--- config.mk ---
export PLATFORM = ihp-sg13g2
export DESIGN_NAME = mod_counter
export DESIGN_NICKNAME = d
export VERILOG_FILES = /design/src/rtl/counter_pkg.sv /design/src/rtl/mod_counter_step.sv /design/src/rtl/mod_counter.sv
export SDC_FILE = /design/constraint.sdc
export NUM_CORES = 1
export LEC_CHECK = 0
export BUFFER_PORTS_ARGS = -buffer_cell sg13g2_buf_4
export CAP_MARGIN = 20
export CORE_AREA = 22 22 85 88
export DETAILED_ROUTE_END_ITERATION = 6
export DIE_AREA = 0 0 107 110
export GPL_TIMING_DRIVEN = 0
export HOLD_SLACK_MARGIN = 0.08
export RECOVER_POWER = 25
export SYNTH_ARGS = -nofsm -noshare
export SYNTH_HDL_FRONTEND = slang
export SYNTH_SLANG_ARGS = --single-unit
--- constraint.sdc ---
create_clock -name clk -period 1.29 [get_ports clk]
set_input_delay 0.258 -clock clk [delete_from_list [all_inputs] [get_ports clk]]
set_output_delay 0.258 -clock clk [all_outputs]
set_load 0.005 [all_outputs]
--- src/rtl/counter_pkg.sv ---
// Shared constants and helpers for the modulo counter family.
// Also used by the BCD and time-of-day counters built from these counters.
package counter_pkg;

    localparam logic DIR_DOWN  = 1'b0;
    localparam logic DIR_UP    = 1'b1;

    localparam int   MODE_WRAP = 0;
    localparam int   MODE_SAT  = 1;

    // Number of bits needed to hold the values 0..modulus-1 (at least one bit).
    function automatic int mod_width(input int modulus);
        int w;
        w = 1;
        while ((64'(1) << w) < 64'(modulus)) begin
            w++;
        end
        return w;
    endfunction

endpackage

--- src/rtl/mod_counter_step.sv ---
// Combinational next-count logic for one modulo-M stage.
// Computes the next value and flags when the count sits on the terminal value for the current direction.
module mod_counter_step
    import counter_pkg::*;
#(
    parameter int N        = 8,
    parameter int MODULUS  = 6,
    parameter int SATURATE = MODE_WRAP
) (
    input  logic [N-1:0] q,
    input  logic         up,
    output logic [N-1:0] next_q,
    output logic         at_tc
);

    localparam logic [N:0] LAST = (N+1)'(MODULUS - 1);

    logic [N:0] q_ext;
    logic [N:0] tv;
    logic [N:0] sum;

    // One extra bit keeps MODULUS == 2**N exact.
    always_comb begin
        q_ext = {1'b0, q};
        tv    = (up == DIR_UP) ? LAST : '0;
        at_tc = (q_ext == tv);
        sum   = q_ext;
        if (!at_tc) begin
            sum = (up == DIR_UP) ? q_ext + 1'b1 : q_ext - 1'b1;
        end else if (SATURATE != MODE_SAT) begin
            sum = (up == DIR_UP) ? '0 : LAST;
        end
        next_q = sum[N-1:0];
    end

endmodule

--- src/rtl/mod_counter.sv ---
// Modulo-M up/down counter with clamped parallel load, wrap or saturate mode,
// a cascadable terminal count and a sticky overflow flag.
module mod_counter
    import counter_pkg::*;
#(
    parameter int N        = 8,
    parameter int MODULUS  = 6,
    parameter int SATURATE = MODE_WRAP
) (
    input  logic         clk,
    input  logic         clear,
    input  logic         en,
    input  logic         up,
    input  logic         load,
    input  logic [N-1:0] d,
    input  logic         clr_ovf,
    output logic [N-1:0] q,
    output logic         tc,
    output logic         ovf
);

    localparam logic [N:0]   MOD_EXT = (N+1)'(MODULUS);
    localparam logic [N-1:0] LAST_N  = N'(MODULUS - 1);

    if (MODULUS < 2 || mod_width(MODULUS) > N) begin : g_bad_modulus
        $error("mod_counter: MODULUS must satisfy 2 <= MODULUS <= 2**N");
    end

    logic [N-1:0] step_q;
    logic         at_tc;
    logic [N-1:0] load_val;
    logic         started;

    mod_counter_step #(
        .N        (N),
        .MODULUS  (MODULUS),
        .SATURATE (SATURATE)
    ) u_step (
        .q      (q),
        .up     (up),
        .next_q (step_q),
        .at_tc  (at_tc)
    );

    assign load_val = ({1'b0, d} < MOD_EXT) ? d : LAST_N;
    assign tc       = en & ~load & at_tc;

    // started keeps q and ovf parked at zero through the first edge after clear is released.
    always_ff @(posedge clk or negedge clear) begin
        if (!clear) begin
            q       <= '0;
            ovf     <= 1'b0;
            started <= 1'b0;
        end else if (!started) begin
            started <= 1'b1;
        end else begin
            if (load) begin
                q <= load_val;
            end else if (en) begin
                q <= step_q;
            end
            if (en && !load && at_tc) begin
                ovf <= 1'b1;
            end else if (clr_ovf) begin
                ovf <= 1'b0;
            end
        end
    end

endmodule

--- ihp-sg13g2_excerpts/config.mk ---
# Excerpt of ihp-sg13g2/config.mk
# The design's config.mk overrides what is set with ?=.
export DONT_USE_CELLS += \
sg13g2_lgcp_1 \
sg13g2_sighold \
sg13g2_slgcp_1 \
sg13g2_dfrbp_2
export MIN_ROUTING_LAYER    ?= Metal2
export MAX_ROUTING_LAYER    ?= Metal5
--- ihp-sg13g2_excerpts/tech.lef ---
# Excerpt of ihp-sg13g2/lef/sg13g2_tech.lef
LAYER Metal2
  TYPE ROUTING ;
  DIRECTION VERTICAL ;
  PITCH 0.48 ;
  WIDTH 0.20 ;
END Metal2
LAYER Metal3
  TYPE ROUTING ;
  DIRECTION HORIZONTAL ;
  PITCH 0.42 ;
  WIDTH 0.20 ;
END Metal3
LAYER Metal4
  TYPE ROUTING ;
  DIRECTION VERTICAL ;
  PITCH 0.48 ;
  WIDTH 0.20 ;
END Metal4
LAYER Metal5
  TYPE ROUTING ;
  DIRECTION HORIZONTAL ;
  PITCH 0.42 ;
  WIDTH 0.20 ;
END Metal5
# Excerpt of ihp-sg13g2/lef/sg13g2_stdcell.lef
SITE CoreSite
  CLASS CORE ;
  SIZE 0.48 BY 3.78 ;
END CoreSite
--- ihp-sg13g2_excerpts/setRC.tcl ---
# Excerpt of ihp-sg13g2/setRC.tcl
# Resistance in kohm and capacitance in pF, per um of wire. Final timing uses extracted values instead.
set_layer_rc -layer Metal2 -resistance 2.53519E-03 -capacitance 1.69121E-04
set_layer_rc -layer Metal3 -resistance 1.54329E-03 -capacitance 1.82832E-04
set_layer_rc -layer Metal4 -resistance 6.31424E-04 -capacitance 1.66454E-04
set_layer_rc -layer Metal5 -resistance 6.84051E-04 -capacitance 8.57431E-05
set_wire_rc -signal -resistance 2.07259E-03 -capacitance 1.73072E-04
set_wire_rc -clock -resistance 2.48603E-03 -capacitance 1.44812E-04
--- ihp-sg13g2_excerpts/cells.lib ---
/* Excerpt of the cell library that the flow read, with its values unchanged. Cells: for some kinds
   of gate, the type with the most instances after synthesis of the first run. Some cells of the
   worst setup path after synthesis of the first run are included. Delay tables are given for some
   arcs of that path, cut to the rows and columns near its slews and loads. Of an arc's conditions,
   only those that set its delay on the path are kept. Other cells, attributes and tables are
   omitted. */
/* ihp-sg13g2/lib/sg13g2_stdcell_typ_1p20V_25C.lib */
library (sg13g2_stdcell_typ_1p20V_25C) {
  delay_model : table_lookup;
  capacitive_load_unit (1,pf);
  leakage_power_unit : "1pW";
  time_unit : "1ns";
  voltage_unit : "1V";
  nom_temperature : 25;
  nom_voltage : 1.2;
  operating_conditions (sg13g2_stdcell_typ_1p20V_25C) {
    process : 1;
    temperature : 25;
    voltage : 1.2;
  }
  lu_table_template (TIMING_DELAY_7x7ds1) {
    variable_1 : input_net_transition;
    variable_2 : total_output_net_capacitance;
  }
  cell (sg13g2_a21oi_1) {
    area : 9.072;
    cell_leakage_power : 114.477;
    pin (Y) {
      direction : "output";
      function : "!((A1*A2)+B1)";
    }
    pin (A1) {
      direction : "input";
      capacitance : 0.00301392;
      rise_capacitance : 0.00298592;
      fall_capacitance : 0.00304192;
    }
    pin (A2) {
      direction : "input";
      capacitance : 0.00304949;
      rise_capacitance : 0.00309582;
      fall_capacitance : 0.00300316;
    }
    pin (B1) {
      direction : "input";
      capacitance : 0.00287829;
      rise_capacitance : 0.0029488;
      fall_capacitance : 0.00280779;
    }
  }
  cell (sg13g2_and3_1) {
    area : 12.7008;
    pin (X) {
      direction : "output";
      function : "(A*B*C)";
      timing () {
        related_pin : "C";
        timing_sense : positive_unate;
        timing_type : combinational;
        cell_rise (TIMING_DELAY_7x7ds1) {
          index_1 ("0.0186, 0.0966");
          index_2 ("0.001, 0.0234");
          values ( \
            "0.102966, 0.178324", \
            "0.132, 0.208011" \
          );
        }
      }
    }
    pin (A) {
      direction : "input";
      capacitance : 0.00253572;
      rise_capacitance : 0.0025286;
      fall_capacitance : 0.00254283;
    }
    pin (B) {
      direction : "input";
      capacitance : 0.00251441;
      rise_capacitance : 0.00255653;
      fall_capacitance : 0.00247229;
    }
    pin (C) {
      direction : "input";
      capacitance : 0.00252248;
      rise_capacitance : 0.00257661;
      fall_capacitance : 0.00246835;
    }
  }
  cell (sg13g2_and3_2) {
    area : 12.7008;
    pin (X) {
      direction : "output";
      function : "(A*B*C)";
      timing () {
        related_pin : "C";
        timing_sense : positive_unate;
        timing_type : combinational;
        cell_rise (TIMING_DELAY_7x7ds1) {
          index_1 ("0.0186, 0.0966");
          index_2 ("0.001, 0.0468, 0.078");
          values ( \
            "0.125011, 0.213921, 0.259106", \
            "0.155033, 0.24422, 0.289768" \
          );
        }
      }
    }
    pin (A) {
      direction : "input";
      capacitance : 0.00255446;
      rise_capacitance : 0.00255073;
      fall_capacitance : 0.00255819;
    }
    pin (B) {
      direction : "input";
      capacitance : 0.00252396;
      rise_capacitance : 0.00257083;
      fall_capacitance : 0.00247709;
    }
    pin (C) {
      direction : "input";
      capacitance : 0.00252784;
      rise_capacitance : 0.00258596;
      fall_capacitance : 0.00246972;
    }
  }
  cell (sg13g2_and4_1) {
    area : 14.5152;
    pin (X) {
      direction : "output";
      function : "(A*B*C*D)";
      timing () {
        related_pin : "C";
        timing_sense : positive_unate;
        timing_type : combinational;
        cell_rise (TIMING_DELAY_7x7ds1) {
          index_1 ("0.0186, 0.0966, 0.174");
          index_2 ("0.001, 0.0234");
          values ( \
            "0.135677, 0.218892", \
            "0.163985, 0.247489", \
            "0.185561, 0.270213" \
          );
        }
      }
    }
    pin (A) {
      direction : "input";
      capacitance : 0.00236977;
      rise_capacitance : 0.0023564;
      fall_capacitance : 0.00238314;
    }
    pin (B) {
      direction : "input";
      capacitance : 0.00249579;
      rise_capacitance : 0.00253026;
      fall_capacitance : 0.00246131;
    }
    pin (C) {
      direction : "input";
      capacitance : 0.00249119;
      rise_capacitance : 0.00253497;
      fall_capacitance : 0.00244741;
    }
    pin (D) {
      direction : "input";
      capacitance : 0.00249915;
      rise_capacitance : 0.00255237;
      fall_capacitance : 0.00244592;
    }
  }
  cell (sg13g2_buf_8) {
    area : 23.5872;
    pin (X) {
      direction : "output";
      function : "A";
      timing () {
        related_pin : "A";
        timing_sense : positive_unate;
        timing_type : combinational;
        cell_rise (TIMING_DELAY_7x7ds1) {
          index_1 ("0.0186, 0.0966");
          index_2 ("0.001, 0.1872");
          values ( \
            "0.0558704, 0.128711", \
            "0.0936785, 0.167695" \
          );
        }
      }
    }
    pin (A) {
      direction : "input";
      capacitance : 0.00856578;
      rise_capacitance : 0.00870885;
      fall_capacitance : 0.00842272;
    }
  }
  cell (sg13g2_dfrbpq_1) {
    area : 48.9888;
    cell_leakage_power : 510.516;
    pin (Q) {
      direction : "output";
      function : "IQ";
      timing () {
        related_pin : "CLK";
        timing_sense : non_unate;
        timing_type : rising_edge;
        cell_rise (TIMING_DELAY_7x7ds1) {
          index_1 ("0.0186, 0.0966");
          index_2 ("0.001, 0.0234");
          values ( \
            "0.156312, 0.221556", \
            "0.193883, 0.259702" \
          );
        }
      }
    }
    pin (CLK) {
      direction : "input";
      capacitance : 0.00276968;
      rise_capacitance : 0.00296935;
      fall_capacitance : 0.00253673;
    }
    pin (D) {
      direction : "input";
      capacitance : 0.00141962;
      rise_capacitance : 0.00140953;
      fall_capacitance : 0.00142972;
    }
    pin (RESET_B) {
      direction : "input";
      capacitance : 0.00508666;
      rise_capacitance : 0.00509659;
      fall_capacitance : 0.00507838;
    }
    ff (IQ,IQN) {
      clear : "RESET_B'";
      clocked_on : "CLK";
      next_state : "D";
    }
  }
  cell (sg13g2_inv_1) {
    area : 5.4432;
    cell_leakage_power : 63.0032;
    pin (Y) {
      direction : "output";
      function : "!(A)";
    }
    pin (A) {
      direction : "input";
      capacitance : 0.00286745;
      rise_capacitance : 0.0029192;
      fall_capacitance : 0.00281571;
    }
  }
  cell (sg13g2_mux2_1) {
    area : 18.144;
    pin (X) {
      direction : "output";
      function : "(!S*A0)+(S*A1)";
      timing () {
        related_pin : "S";
        timing_sense : negative_unate;
        timing_type : combinational;
        when : "(A0 * !A1)";
        cell_rise (TIMING_DELAY_7x7ds1) {
          index_1 ("0.0186, 0.0966");
          index_2 ("0.001, 0.0234");
          values ( \
            "0.115562, 0.184804", \
            "0.148863, 0.218209" \
          );
        }
      }
    }
    pin (A0) {
      direction : "input";
      capacitance : 0.00278055;
      rise_capacitance : 0.00282301;
      fall_capacitance : 0.00273808;
    }
    pin (A1) {
      direction : "input";
      capacitance : 0.00288461;
      rise_capacitance : 0.0029269;
      fall_capacitance : 0.00284232;
    }
    pin (S) {
      direction : "input";
      capacitance : 0.00505031;
      rise_capacitance : 0.00509659;
      fall_capacitance : 0.00500403;
    }
  }
  cell (sg13g2_nand2_1) {
    area : 7.2576;
    cell_leakage_power : 81.2456;
    pin (Y) {
      direction : "output";
      function : "!(A*B)";
    }
    pin (A) {
      direction : "input";
      capacitance : 0.00288593;
      rise_capacitance : 0.00292764;
      fall_capacitance : 0.00284422;
    }
    pin (B) {
      direction : "input";
      capacitance : 0.00297812;
      rise_capacitance : 0.00309603;
      fall_capacitance : 0.0028602;
    }
  }
  cell (sg13g2_nor2_1) {
    area : 7.2576;
    cell_leakage_power : 82.9235;
    pin (Y) {
      direction : "output";
      function : "!(A+B)";
    }
    pin (A) {
      direction : "input";
      capacitance : 0.00304068;
      rise_capacitance : 0.00301218;
      fall_capacitance : 0.00306918;
    }
    pin (B) {
      direction : "input";
      capacitance : 0.00291906;
      rise_capacitance : 0.00299277;
      fall_capacitance : 0.00284534;
    }
  }
  cell (sg13g2_o21ai_1) {
    area : 9.072;
    pin (Y) {
      direction : "output";
      function : "!((A1+A2)*B1)";
      timing () {
        related_pin : "A1";
        timing_sense : negative_unate;
        timing_type : combinational;
        cell_fall (TIMING_DELAY_7x7ds1) {
          index_1 ("0.0186, 0.0966");
          index_2 ("0.001, 0.0234");
          values ( \
            "0.0463427, 0.141384", \
            "0.0732122, 0.176555" \
          );
        }
      }
    }
    pin (A1) {
      direction : "input";
      capacitance : 0.00337155;
      rise_capacitance : 0.00346418;
      fall_capacitance : 0.00327892;
    }
    pin (A2) {
      direction : "input";
      capacitance : 0.0033406;
      rise_capacitance : 0.00352754;
      fall_capacitance : 0.00315366;
    }
    pin (B1) {
      direction : "input";
      capacitance : 0.00320963;
      rise_capacitance : 0.00329962;
      fall_capacitance : 0.00311964;
    }
  }
}
* Cells and area after synthesis of the first run, for the excerpt's cell types
** Cells by type
- dfrbpq_1 :: count 10, area of all instances 489.9 um^2
- inv_1 :: count 8, area of all instances 43.5 um^2
- nand2_1 :: count 7, area of all instances 50.8 um^2
- nor2_1 :: count 7, area of all instances 50.8 um^2
- a21oi_1 :: count 6, area of all instances 54.4 um^2
- o21ai_1 :: count 6, area of all instances 54.4 um^2
- and4_1 :: count 3, area of all instances 43.5 um^2
- mux2_1 :: count 2, area of all instances 36.3 um^2
- and3_1 :: count 2, area of all instances 25.4 um^2
- buf_8 :: count 1, area of all instances 23.6 um^2
- and3_2 :: count 1, area of all instances 12.7 um^2
- other types (17) :: count 32, area of all instances 362.7 um^2
- total :: count 85, area of all instances 1248.2 um^2

* Worst setup path after synthesis of the first run, arc by arc
Ideal clock, no wire load.
** Launch
- Kind :: register -> register
- Launch clock arrival :: 0.0000 ns
** Arcs
- dfrbpq_1 :: arc CLK->Q, edges rise->rise, input slew 0.0000 ns, fanout 2, load 0.0137 pF, cell delay 0.1843 ns
- buf_8 :: arc A->X, edges rise->rise, input slew 0.0659 ns, fanout 9, load 0.0287 pF, cell delay 0.0898 ns
- and4_1 :: arc C->X, edges rise->rise, input slew 0.0298 ns, fanout 3, load 0.0087 pF, cell delay 0.1683 ns
- and3_2 :: arc C->X, edges rise->rise, input slew 0.0616 ns, fanout 3, load 0.0087 pF, cell delay 0.1566 ns
- and3_1 :: arc C->X, edges rise->rise, input slew 0.0456 ns, fanout 1, load 0.0035 pF, cell delay 0.1213 ns
- o21ai_1 :: arc A1->Y, edges rise->fall, input slew 0.0354 ns, fanout 1, load 0.0050 pF, cell delay 0.0694 ns
- mux2_1 :: arc S->X, edges fall->rise, input slew 0.0508 ns, fanout 1, load 0.0014 pF, cell delay 0.1306 ns
** End of the path
- Arrival time :: 0.9203 ns
- Required time :: 1.1719 ns
- Setup slack :: 0.2517 ns

==> run_results.csv, run 1 <==
group,metric,value,unit
cts,clock_latency,0.16,ns
setup_path,timing.critical_path.max_delay_family,"simple AND/OR/NAND/NOR gates",
drt,detailedRoute.firstPassIterationCount,4,
logic_synthesis,synth_largest_type_area_fraction,39.2,%
cts,ctsHoldBuffers,0,
sta,achievable-frequency,0.812,GHz
global_routing,grt_max_degree,9,
sta,final.period_utilization,95.5,%
die,overall_die_width,107,microns
logic_synthesis,ys.flop_type,"sg13g2_dfrbpq_1",
logic_synthesis,synth_top_cells_by_count,"sg13g2_dfrbpq_1, sg13g2_inv_1, sg13g2_nand2_1, sg13g2_nor2_1",
cts,clk_pin_slew_worst_paths,0.06,ns
drt,via_per_inst,5.69,
die,die_h,110,microns
cts,maximum_clock_insertion_buffer_count,2,
min_path,hp-class,"input port to flop",
die,design.core.area,4040,sq um
die,floorplan.tapcells,0,
sta,fin_skew,0.00505,ns
power_and_ir_drop,ir_worst_vdd,2.90,mV
drt,routedWlPerCell,24.4,microns
power_and_ir_drop,leakagePower,155,nW
global_routing,overflow,0,
setup_path,critical_path_arrival,0.97,ns
sta,grt_setup_unrepaired,"yes",
drt,metal2Wirelength,1.57,mm
sta,timing_worst_slew_pin_value,0.280,ns
setup_path,reg2regPathDepth,9,
cts,cts-buffers-inserted,3,
logic_synthesis,seq_area_frac_synth,39.2,%
logic_synthesis,leading_post_synthesis_cells_by_cell_area,"sg13g2_dfrbpq_1, sg13g2_a21oi_1, sg13g2_o21ai_1",
logic_synthesis,synth.ff_latch_count,10,
flow_run,cap_violations,0,
cts,cts_root_buf,"sg13g2_buf_2",
logic_synthesis,avgSynthCellArea,14.7,sq um
drt,top_layer,"Metal4",
cts,cts_max_level,1,
finish,area_growth,38.5,%
setup_path,worst_ep_required_time,1.03,ns
setup_path,crit_path_max_incr_delay,0.22,ns
drt,drt_drc,0,
global_routing,first_global_vias,719,
drt,detail_route.iter0.violations,45,
sta,final_period_minus_worst_setup_slack,1.23,ns
placement,port-buffer-count,23,
sta,finalSetupViolCount,0,
die,die_area,11800,sq um
setup_path,crit_path_capture_type,"output pin",
sta,timing.slew.headroom,88.8,%
logic_synthesis,syn_warnings,1,
global_routing,first_pass_grt_wire_length,4.50,mm
sta,holdWs,0.277,ns
setup_path,startpoint_type,"flop",
drt,route.final.wire_length,3.03,mm
die,io_pins,24,
cts,total_clock_sinks,10,
setup_path,critPathMaxFanout,2,
drt,route.metal3.wl,1.38,mm
global_routing,grtUsageTotal,3.61,%
drt,ant_nets,0,
drt,via_count,706,
finish,n_antenna_cell,0,
sta,number_of_max_fanout_violations_in_the_final_report,0,
logic_synthesis,yosys.cell_types.count,28,
finish,utilization,42.8,%
cts,tritoncts,"built",
power_and_ir_drop,power_density,600,nW/um^2
run_status,run_status,"finished clean",
setup_path,worstSetupPathDepth,4,
min_path,min_path_cells,3,
die,initial_utilization,30.9,%
logic_synthesis,cell_count_after_synthesis,85,
setup_path,cp_num_buf_inv,1,
drt,routed-wl-metal4,75,microns
sta,timing_max_transition_violations_final,0,
finish,design.final.nets,140,
die,placement_rows,17,
placement,detailedPlacementHpwl,2.31,mm
global_routing,antenna_found_initial,0,
finish,layout-drive-gt1-share,30.6,%
logic_synthesis,most_frequent_cell_after_synthesis,"sg13g2_dfrbpq_1",
setup_path,cpMaxStageDelayCell,"sg13g2_or4_1",
placement,gp_congestion,0.493,
logic_synthesis,largest_area_contributor_in_the_synthesized_netlist,"sg13g2_dfrbpq_1",
sta,timing_hold_violations_final,0,
logic_synthesis,synth_fp_nets,99,
setup_path,critPathKind,"flop to output pin",
logic_synthesis,mappedNetlistArea,1250,sq um
setup_path,cells_along_the_critical_path,"or4_1, nor3_2, and4_1, buf_8",
[worst min-delay path: stages]
cell,delay (ns)
sg13g2_buf_4,0.06
sg13g2_nand3_1,0.04
sg13g2_nand3_1,0.05
[path summary, 6_finish.rpt]
| kind | start | to | slack [ns] |
|---|---|---|---|
| worst max-delay path | q[3]$_DFFE_PN0P_ | tc | 0.06 |
| worst min-delay path | d[1] | q[1]$_DFFE_PN0P_ | 0.28 |
| worst max register to register | q[0]$_DFFE_PN0P_ | q[5]$_DFFE_PN0P_ | 0.08 |
| worst min register to register | ovf$_DFFE_PN0P_ | ovf$_DFFE_PN0P_ | 0.33 |
| max in group asynchronous | clear | q[6]$_DFFE_PN0P_ | 0.65 |
| min in group asynchronous | clear | q[7]$_DFFE_PN0P_ | 0.31 |
[layout by cell type, fill, tap and decap left out, types with 2 or more instances in the layout]
cell type and instances:
sg13g2_a221oi_1 2, sg13g2_dfrbpq_1 6, sg13g2_and3_1 2, sg13g2_o21ai_1 6, sg13g2_buf_1 11, sg13g2_nor2_1 7
sg13g2_nand2b_1 4, sg13g2_a21oi_1 6, sg13g2_or3_1 2, sg13g2_or4_1 2, sg13g2_buf_2 4, sg13g2_nand3_1 4
sg13g2_dfrbpq_2 4, sg13g2_a21o_1 2, sg13g2_buf_4 23, sg13g2_and4_1 3, sg13g2_inv_1 8, sg13g2_and2_1 2
sg13g2_buf_8 2, sg13g2_nor3_2 2, sg13g2_nand2_1 7, sg13g2_a22oi_1 4, sg13g2_mux2_1 2
[state kept, by name, summed over array words and instances, names as in the netlist]
signal   cells
ovf          1
q            8
started      1
[per-layer routing]
layer	vias to the layer above	track usage, %
Metal4	0	0.0408
Metal2	302	8.86
Metal5	-	0
Metal3	13	5.86
Metal1	391	-
[stage by stage]
stage / setup TNS, ns / setup WS (ns) / total power, mW / instances / area [sq um]
floorplan: 0 / 0.252 / 0.728 / 85 / 1250
global placement: -0.000415 / -0.000415 / 0.876 / 108 / 1580
detailed placement: -0.267 / -0.144 / 0.890 / 112 / 1610
CTS: 0 / 0.0161 / 1.04 / 120 / 1690
global route: -0.0102 / -0.0102 / 1.10 / 124 / 1730
finish: 0 / 0.0579 / 1.04 / 124 / 1730
[cell families (layout without fill, tap and decap cells)]
group,Yosys count,in the layout,synth area share (%)
compound gates,21,21,17.7
xor+xnor,1,1,1.16
buf+inv,9,48,5.38
flops,10,10,39.2
mux,2,2,2.91
other cells,1,1,0.581
simple gates,41,41,33.0
[repair_timing]
| action | in CTS | in global routing |
|---|---|---|
| cloned | 0 | 0 |
| pin swaps | 3 | 4 |
| setup buffers | 5 | 4 |
| endpoints found under the setup margin | 2 | 5 |
| endpoints found under the hold margin | 0 | 0 |
| gates resized for setup | 6 | 4 |
[power breakdown]
part	total [mW]	switching, mW	internal, mW
logic	0.372	0.169	0.204
registers	0.552	0.0372	0.514
clock network	0.114	0.0674	0.0464
total	1.04	0.273	0.764
[layout make-up]
class / count / area [sq um]
Buffer: 1 / 23.6
Clock buffer: 3 / 27.2
Fill cell: 261 / 2310
Inverter: 8 / 43.5
Multi-Input combinational cell: 65 / 684
Sequential cell: 10 / 497
Tie cell: 1 / 7.26
Timing Repair Buffer: 36 / 446
Note: power is estimated with default switching activity, not from simulation.
==> run 2, diff against run 1 <==
--- a/config.mk
+++ b/config.mk
@@ -12,7 +12,7 @@
 export DIE_AREA = 0 0 107 110
 export GPL_TIMING_DRIVEN = 0
 export HOLD_SLACK_MARGIN = 0.08
-export RECOVER_POWER = 25
+export RECOVER_POWER = 100
 export SYNTH_ARGS = -nofsm -noshare
 export SYNTH_HDL_FRONTEND = slang
 export SYNTH_SLANG_ARGS = --single-unit
==> run 2 against run 1 <==
Compared with the run above: wire length increased by 0.66%; utilization unchanged; hold slack about the same; register-to-register slack about the same; die area unchanged; largest power group unchanged; sequential power about the same; clock power about the same; maximum frequency about the same; non-clock buffer count unchanged; setup slack about the same; clock skew about the same.
==> run_results.csv, run 2 (synthesis results as in run 1) <==
group,metric,value,unit
power_and_ir_drop,net-switching-power,0.268,mW
run_status,run_status,"finished clean",
sta,final_period_minus_worst_setup_slack,1.23,ns
min_path,hold_path.startpoint,"d[1]",
setup_path,crit_path_capture_type,"output pin",
setup_path,critical_path_arrival,0.97,ns
drt,detail_route.iter0.violations,45,
global_routing,antenna_found_initial,0,
global_routing,first_global_vias,719,
setup_path,cpMaxStageDelayCell,"sg13g2_or4_1",
sta,achievable-frequency,0.812,GHz
placement,gp_congestion,0.493,
cts,clock_latency,0.16,ns
finish,registers.top_by_ff_count,"q",
sta,timing_worst_slew_pin_value,0.279,ns
sta,finalSetupViolCount,0,
setup_path,startpoint_type,"flop",
global_routing,grt_max_usage_layer,"Metal2",
cts,cts_root_buf,"sg13g2_buf_2",
sta,number_of_max_fanout_violations_in_the_final_report,0,
placement,detailedPlacementHpwl,2.31,mm
sta,holdWs,0.277,ns
finish,layout-drive-gt1-share,23.4,%
drt,metal2Wirelength,1.58,mm
global_routing,overflow,0,
die,floorplan.tapcells,0,
power_and_ir_drop,cellInternalPower,0.754,mW
cts,total_clock_sinks,10,
sta,final.period_utilization,95.5,%
cts,cts-buffers-inserted,3,
sta,fin_skew,0.00469,ns
setup_path,critPathMaxFanout,2,
cts,tritoncts,"built",
die,io_pins,24,
global_routing,groute.layer.metal2.usage,8.86,%
power_and_ir_drop,power_density,591,nW/um^2
die,design.core.area,4040,sq um
global_routing,grtUsageTotal,3.61,%
finish,design.final.nets,140,
sta,timing_hold_violations_final,0,
setup_path,critical_path_launch_point,"q[3]$_DFFE_PN0P_",
global_routing,metal4_usage,0.0408,%
sta,grt_setup_unrepaired,"yes",
setup_path,worst_ep_required_time,1.03,ns
cts,maximum_clock_insertion_buffer_count,2,
drt,routed-wl-metal4,76,microns
power_and_ir_drop,ir_worst_vdd,2.90,mV
placement,post_dp_cell_area,1610,sq um
drt,drt_drc,0,
global_routing,groute.layer.metal3.usage,5.86,%
finish,final_cell_mix,"sg13g2_buf_4, sg13g2_buf_1, sg13g2_dlygate4sd2_1",
die,die_h,110,microns
flow_run,cap_violations,0,
sta,timing_max_transition_violations_final,0,
finish,layout.cells.most_common,"sg13g2_buf_4",
finish,finalInstanceArea,1730,sq um
drt,routedWlPerCell,24.6,microns
global_routing,first_pass_grt_wire_length,4.50,mm
setup_path,crit_path_max_incr_delay,0.22,ns
drt,via_count,708,
power_and_ir_drop,leakagePower,154,nW
placement,port-buffer-count,23,
setup_path,r2r-start,"q[0]$_DFFE_PN0P_",
power_and_ir_drop,share_comb_of_total_power,35.2,%
global_routing,grt_max_degree,9,
die,die_area,11800,sq um
sta,timing.slew.headroom,88.9,%
die,overall_die_width,107,microns
die,initial_utilization,30.9,%
finish,utilization,42.8,%
finish,area_growth,38.5,%
drt,ant_nets,0,
finish,largest_register_ffs,8,
drt,route.final.wire_length,3.05,mm
setup_path,cells_along_the_critical_path,"or4_1, nor3_2, and4_1, buf_8",
power_and_ir_drop,power.switching_fraction,26.2,%
setup_path,critPathKind,"flop to output pin",
finish,largest_regs,"q (8), ovf (1), started (1)",
finish,n_antenna_cell,0,
cts,clk_pin_slew_worst_paths,0.06,ns
die,placement_rows,17,
drt,detailedRoute.firstPassIterationCount,4,
min_path,hp-class,"input port to flop",
power_and_ir_drop,clkPwrFrac,11.1,%
sta,setup_total_neg_slack,0,ns
cts,cts_max_level,1,
drt,via_per_inst,5.71,
power_and_ir_drop,sequentialPowerShare,53.7,%
drt,route.metal3.wl,1.40,mm
run 2: changes by cell type in the layout (fill, tap and decap cells not counted), sizes merged:
cell         change
dlygate4sd2      +9
buf              -9
run 2: per-stage QoR:
step | setup slack, ns | cells | total power, mW
floorplan | 0.252 | 85 | 0.728
detailed placement | -0.144 | 112 | 0.890
finish | 0.0584 | 124 | 1.02
global placement | -0.000415 | 108 | 0.876
CTS | 0.0161 | 120 | 1.04
global route | -0.0102 | 124 | 1.09
run 2: layout make-up:
type,instances,area [sq um]
Tie cell,1,7.26
Sequential cell,10,497
Inverter,8,43.5
Buffer,1,23.6
Fill cell,261,2310
Clock buffer,3,27.2
Timing Repair Buffer,36,446
Multi-Input combinational cell,65,684
run 2: worst max-delay path, delay by kind of cell, from the launching register on:
kind	cells	cell delay, ns
flops	1	0.20
buf+inv	1	0.09
simple gates	3	0.52
run 2: worst paths after layout:
kind,to,cells past startpoint,slack (ns)
min,q[1]$_DFFE_PN0P_,3,0.28
max,tc,4,0.06
min in group asynchronous,q[7]$_DFFE_PN0P_,1,0.31
max reg2reg,q[5]$_DFFE_PN0P_,9,0.08
max in group asynchronous,q[6]$_DFFE_PN0P_,2,0.66
min reg2reg,ovf$_DFFE_PN0P_,2,0.32
run 2: timing repair:
item | CTS | global route
pin swaps | 3 | 4
resized for setup | 6 | 4
setup endpoints to repair | 2 | 5
hold buffers | 0 | 0
setup buffers | 5 | 4
run 2: power groups by stage:
stage,clock network [mW],logic (mW),registers [mW]
finish,0.114,0.360,0.549
global route,0.134,0.397,0.556
CTS,0.123,0.368,0.550
detailed placement,0,0.320,0.569
global placement,0,0.301,0.575
floorplan,0,0.165,0.563
run 2: layer usage:
| metal | up-vias | share of wire (%) |
|---|---|---|
| Metal3 | 13 | 46 |
| Metal4 | 0 | 2.5 |
| Metal2 | 305 | 52 |
| Metal5 | - | 0 |
| Metal1 | 390 | - |
==> run 3, diff against run 2 <==
==> constraint.sdc (replaced) <==
create_clock -name clk -period 1.2 [get_ports clk]
set_input_delay 0.24 -clock clk [delete_from_list [all_inputs] [get_ports clk]]
set_output_delay 0.24 -clock clk [all_outputs]
set_load 0.005 [all_outputs]
==> run 3 against run 2 <==
Compared with the run above: register-to-register slack got worse by 0.06 ns; non-clock buffer count increased by 2; first-iteration DRC count shrank 13%; design area up 3.9%; largest cell class unchanged; sequential share of layout area is 1.1 points lower.
==> run_results.csv, run 3 (synthesis results as in run 1) <==
group,metric,value,unit
run_status,run_status,"finished clean",
sta,setup_total_neg_slack,0,ns
finish,design.final.nets,142,
sta,fin_skew,0.00696,ns
global_routing,first_global_vias,716,
finish,layout.filler_cells,259,
die,io_pins,24,
setup_path,critical_path_launch_point,"q[2]$_DFFE_PN0P_",
die,die_h,110,microns
cts,cts-buffers-inserted,3,
placement,detailedPlacementHpwl,2.31,mm
min_path,holdPathEnd,"q[1]$_DFFE_PN0P_",
setup_path,critPathKind,"flop to output pin",
die,floorplan.tapcells,0,
sta,grt_setup_unrepaired,"yes",
die,design.core.area,4040,sq um
global_routing,antenna_found_initial,0,
drt,routed-wl-metal4,37,microns
sta,final.period_utilization,99.4,%
drt,route.metal3.wl,1.42,mm
cts,total_clock_sinks,10,
drt,drt_drc,0,
setup_path,regToRegEndpoint,"q[7]$_DFFE_PN0P_",
cts,ctsHoldBuffers,0,
power_and_ir_drop,power_density,634,nW/um^2
min_path,hp-class,"input port to flop",
finish,registers.top_by_ff_count,"q",
placement,gp_congestion,0.493,
sta,final_period_minus_worst_setup_slack,1.19,ns
drt,detailedRoute.firstPassIterationCount,4,
setup_path,worst_ep_required_time,0.96,ns
sta,timing_worst_slew_pin_value,0.285,ns
cts,tritoncts,"built",
finish,largest_regs,"q (8), ovf (1), started (1)",
setup_path,critical_path_arrival,0.95,ns
setup_path,r2r-start,"q[2]$_DFFE_PN0P_",
min_path,min_path_cells,3,
cts,maximum_clock_insertion_buffer_count,2,
cts,cts_max_level,1,
drt,routedWlPerCell,24.4,microns
drt,detail_route.iter0.violations,39,
placement,pre_cts_slack,-0.216,ns
global_routing,first_pass_grt_wire_length,4.51,mm
finish,largest_register_ffs,8,
drt,ant_nets,0,
drt,via_count,710,
die,initial_utilization,30.9,%
finish,n_antenna_cell,0,
global_routing,overflow,0,
power_and_ir_drop,ir_worst_vdd,5.00,mV
finish,layout-drive-gt1-share,25.4,%
finish,final_cell_mix,"sg13g2_buf_4, sg13g2_buf_1, sg13g2_inv_1, sg13g2_dlygate4sd2_1",
sta,timing_hold_violations_final,0,
finish,post_layout_nonfiller_instances,126,
sta,timing_max_transition_violations_final,0,
min_path,hold_path.startpoint,"d[1]",
drt,via_per_inst,5.63,
finish,layout.cells.most_common,"sg13g2_buf_4",
setup_path,r2r_setup_slack,0.02,ns
die,overall_die_width,107,microns
global_routing,grtUsageTotal,3.62,%
drt,top_layer,"Metal4",
setup_path,critPathMaxFanout,5,
flow_run,cap_violations,0,
finish,area_growth,43.9,%
placement,port-buffer-count,23,
setup_path,reg2regPathDepth,7,
placement,dp.cells,112,
cts,clock_latency,0.16,ns
setup_path,startpoint_type,"flop",
die,placement_rows,17,
sta,number_of_max_fanout_violations_in_the_final_report,0,
sta,finalSetupViolCount,0,
drt,metal2Wirelength,1.62,mm
sta,timing.slew.headroom,88.6,%
power_and_ir_drop,leakagePower,151,nW
drt,route.final.wire_length,3.07,mm
die,die_area,11800,sq um
global_routing,grt_max_degree,9,
sta,achievable-frequency,0.838,GHz
finish,utilization,44.5,%
setup_path,crit_path_capture_type,"output pin",
sta,final_critical_path_setup_slack,0.00701,ns
cts,clk_pin_slew_worst_paths,0.07,ns
cts,cts_root_buf,"sg13g2_buf_2",
run 3: changes by cell type in the layout (fill, tap and decap cells not counted):
cell                  previous run  this run
sg13g2_a21oi_2                   1         2
sg13g2_a21oi_1                   6         5
sg13g2_dlygate4sd2_1             9         8
sg13g2_buf_16                    0         1
sg13g2_buf_1                    11        12
sg13g2_buf_8                     2         3
run 3: critical path, stage by stage (launching register included):
cell             delay [ns]
sg13g2_dfrbpq_2        0.21
sg13g2_buf_8           0.08
sg13g2_or2_1           0.11
sg13g2_o21ai_1         0.10
sg13g2_and4_1          0.21
sg13g2_buf_8           0.09
run 3: cell type report:
cell class,count,area (sq um),area share (%)
flip-flops and latches,10,497,27.7
tie cells,1,7.26,0.404
clock buffers,3,27.2,1.52
inverters,8,43.5,2.42
repair buffers,38,508,28.3
multi-input cells,65,689,38.4
plain buffers,1,23.6,1.31
run 3: stage by stage:
stage | power (mW) | hold slack [ns] | instance area (sq um)
CTS | 1.13 | 0.239 | 1710
global placement | 0.941 | 0.292 | 1580
detailed placement | 0.956 | 0.315 | 1610
floorplan | 0.783 | 0.286 | 1250
global route | 1.21 | 0.239 | 1800
finish | 1.14 | 0.260 | 1800
run 3: metal layers:
metal   vias to the layer above  GRT usage, %
Metal1                      398             -
Metal2                      308          8.91
Metal3                        4          5.89
Metal4                        0             0
Metal5                        -             0
run 3: power breakdown:
part | switching (mW) | internal, mW
logic | 0.186 | 0.239
clock network | 0.0729 | 0.0499
registers | 0.0384 | 0.553
total | 0.297 | 0.842
run 3: how the worst max path moves through the flow:
stage / to / cells after the start / slack, ns
after global placement: q[5]$_DFFE_PN0P_ / 6 / -0.07
after global routing: tc / 5 / -0.06
final: tc / 5 / 0.007
after CTS: tc / 4 / -0.05
after detailed placement: q[5]$_DFFE_PN0P_ / 7 / -0.22
after floorplan: q[7]$_DFFE_PN0P_ / 6 / 0.16
run 3: what timing repair did:
| action | 4_1_cts | 5_1_grt |
|---|---|---|
| pin swaps | 3 | 6 |
| setup buffers | 6 | 5 |
| setup endpoints to repair | 5 | 3 |
| resized for setup | 9 | 8 |
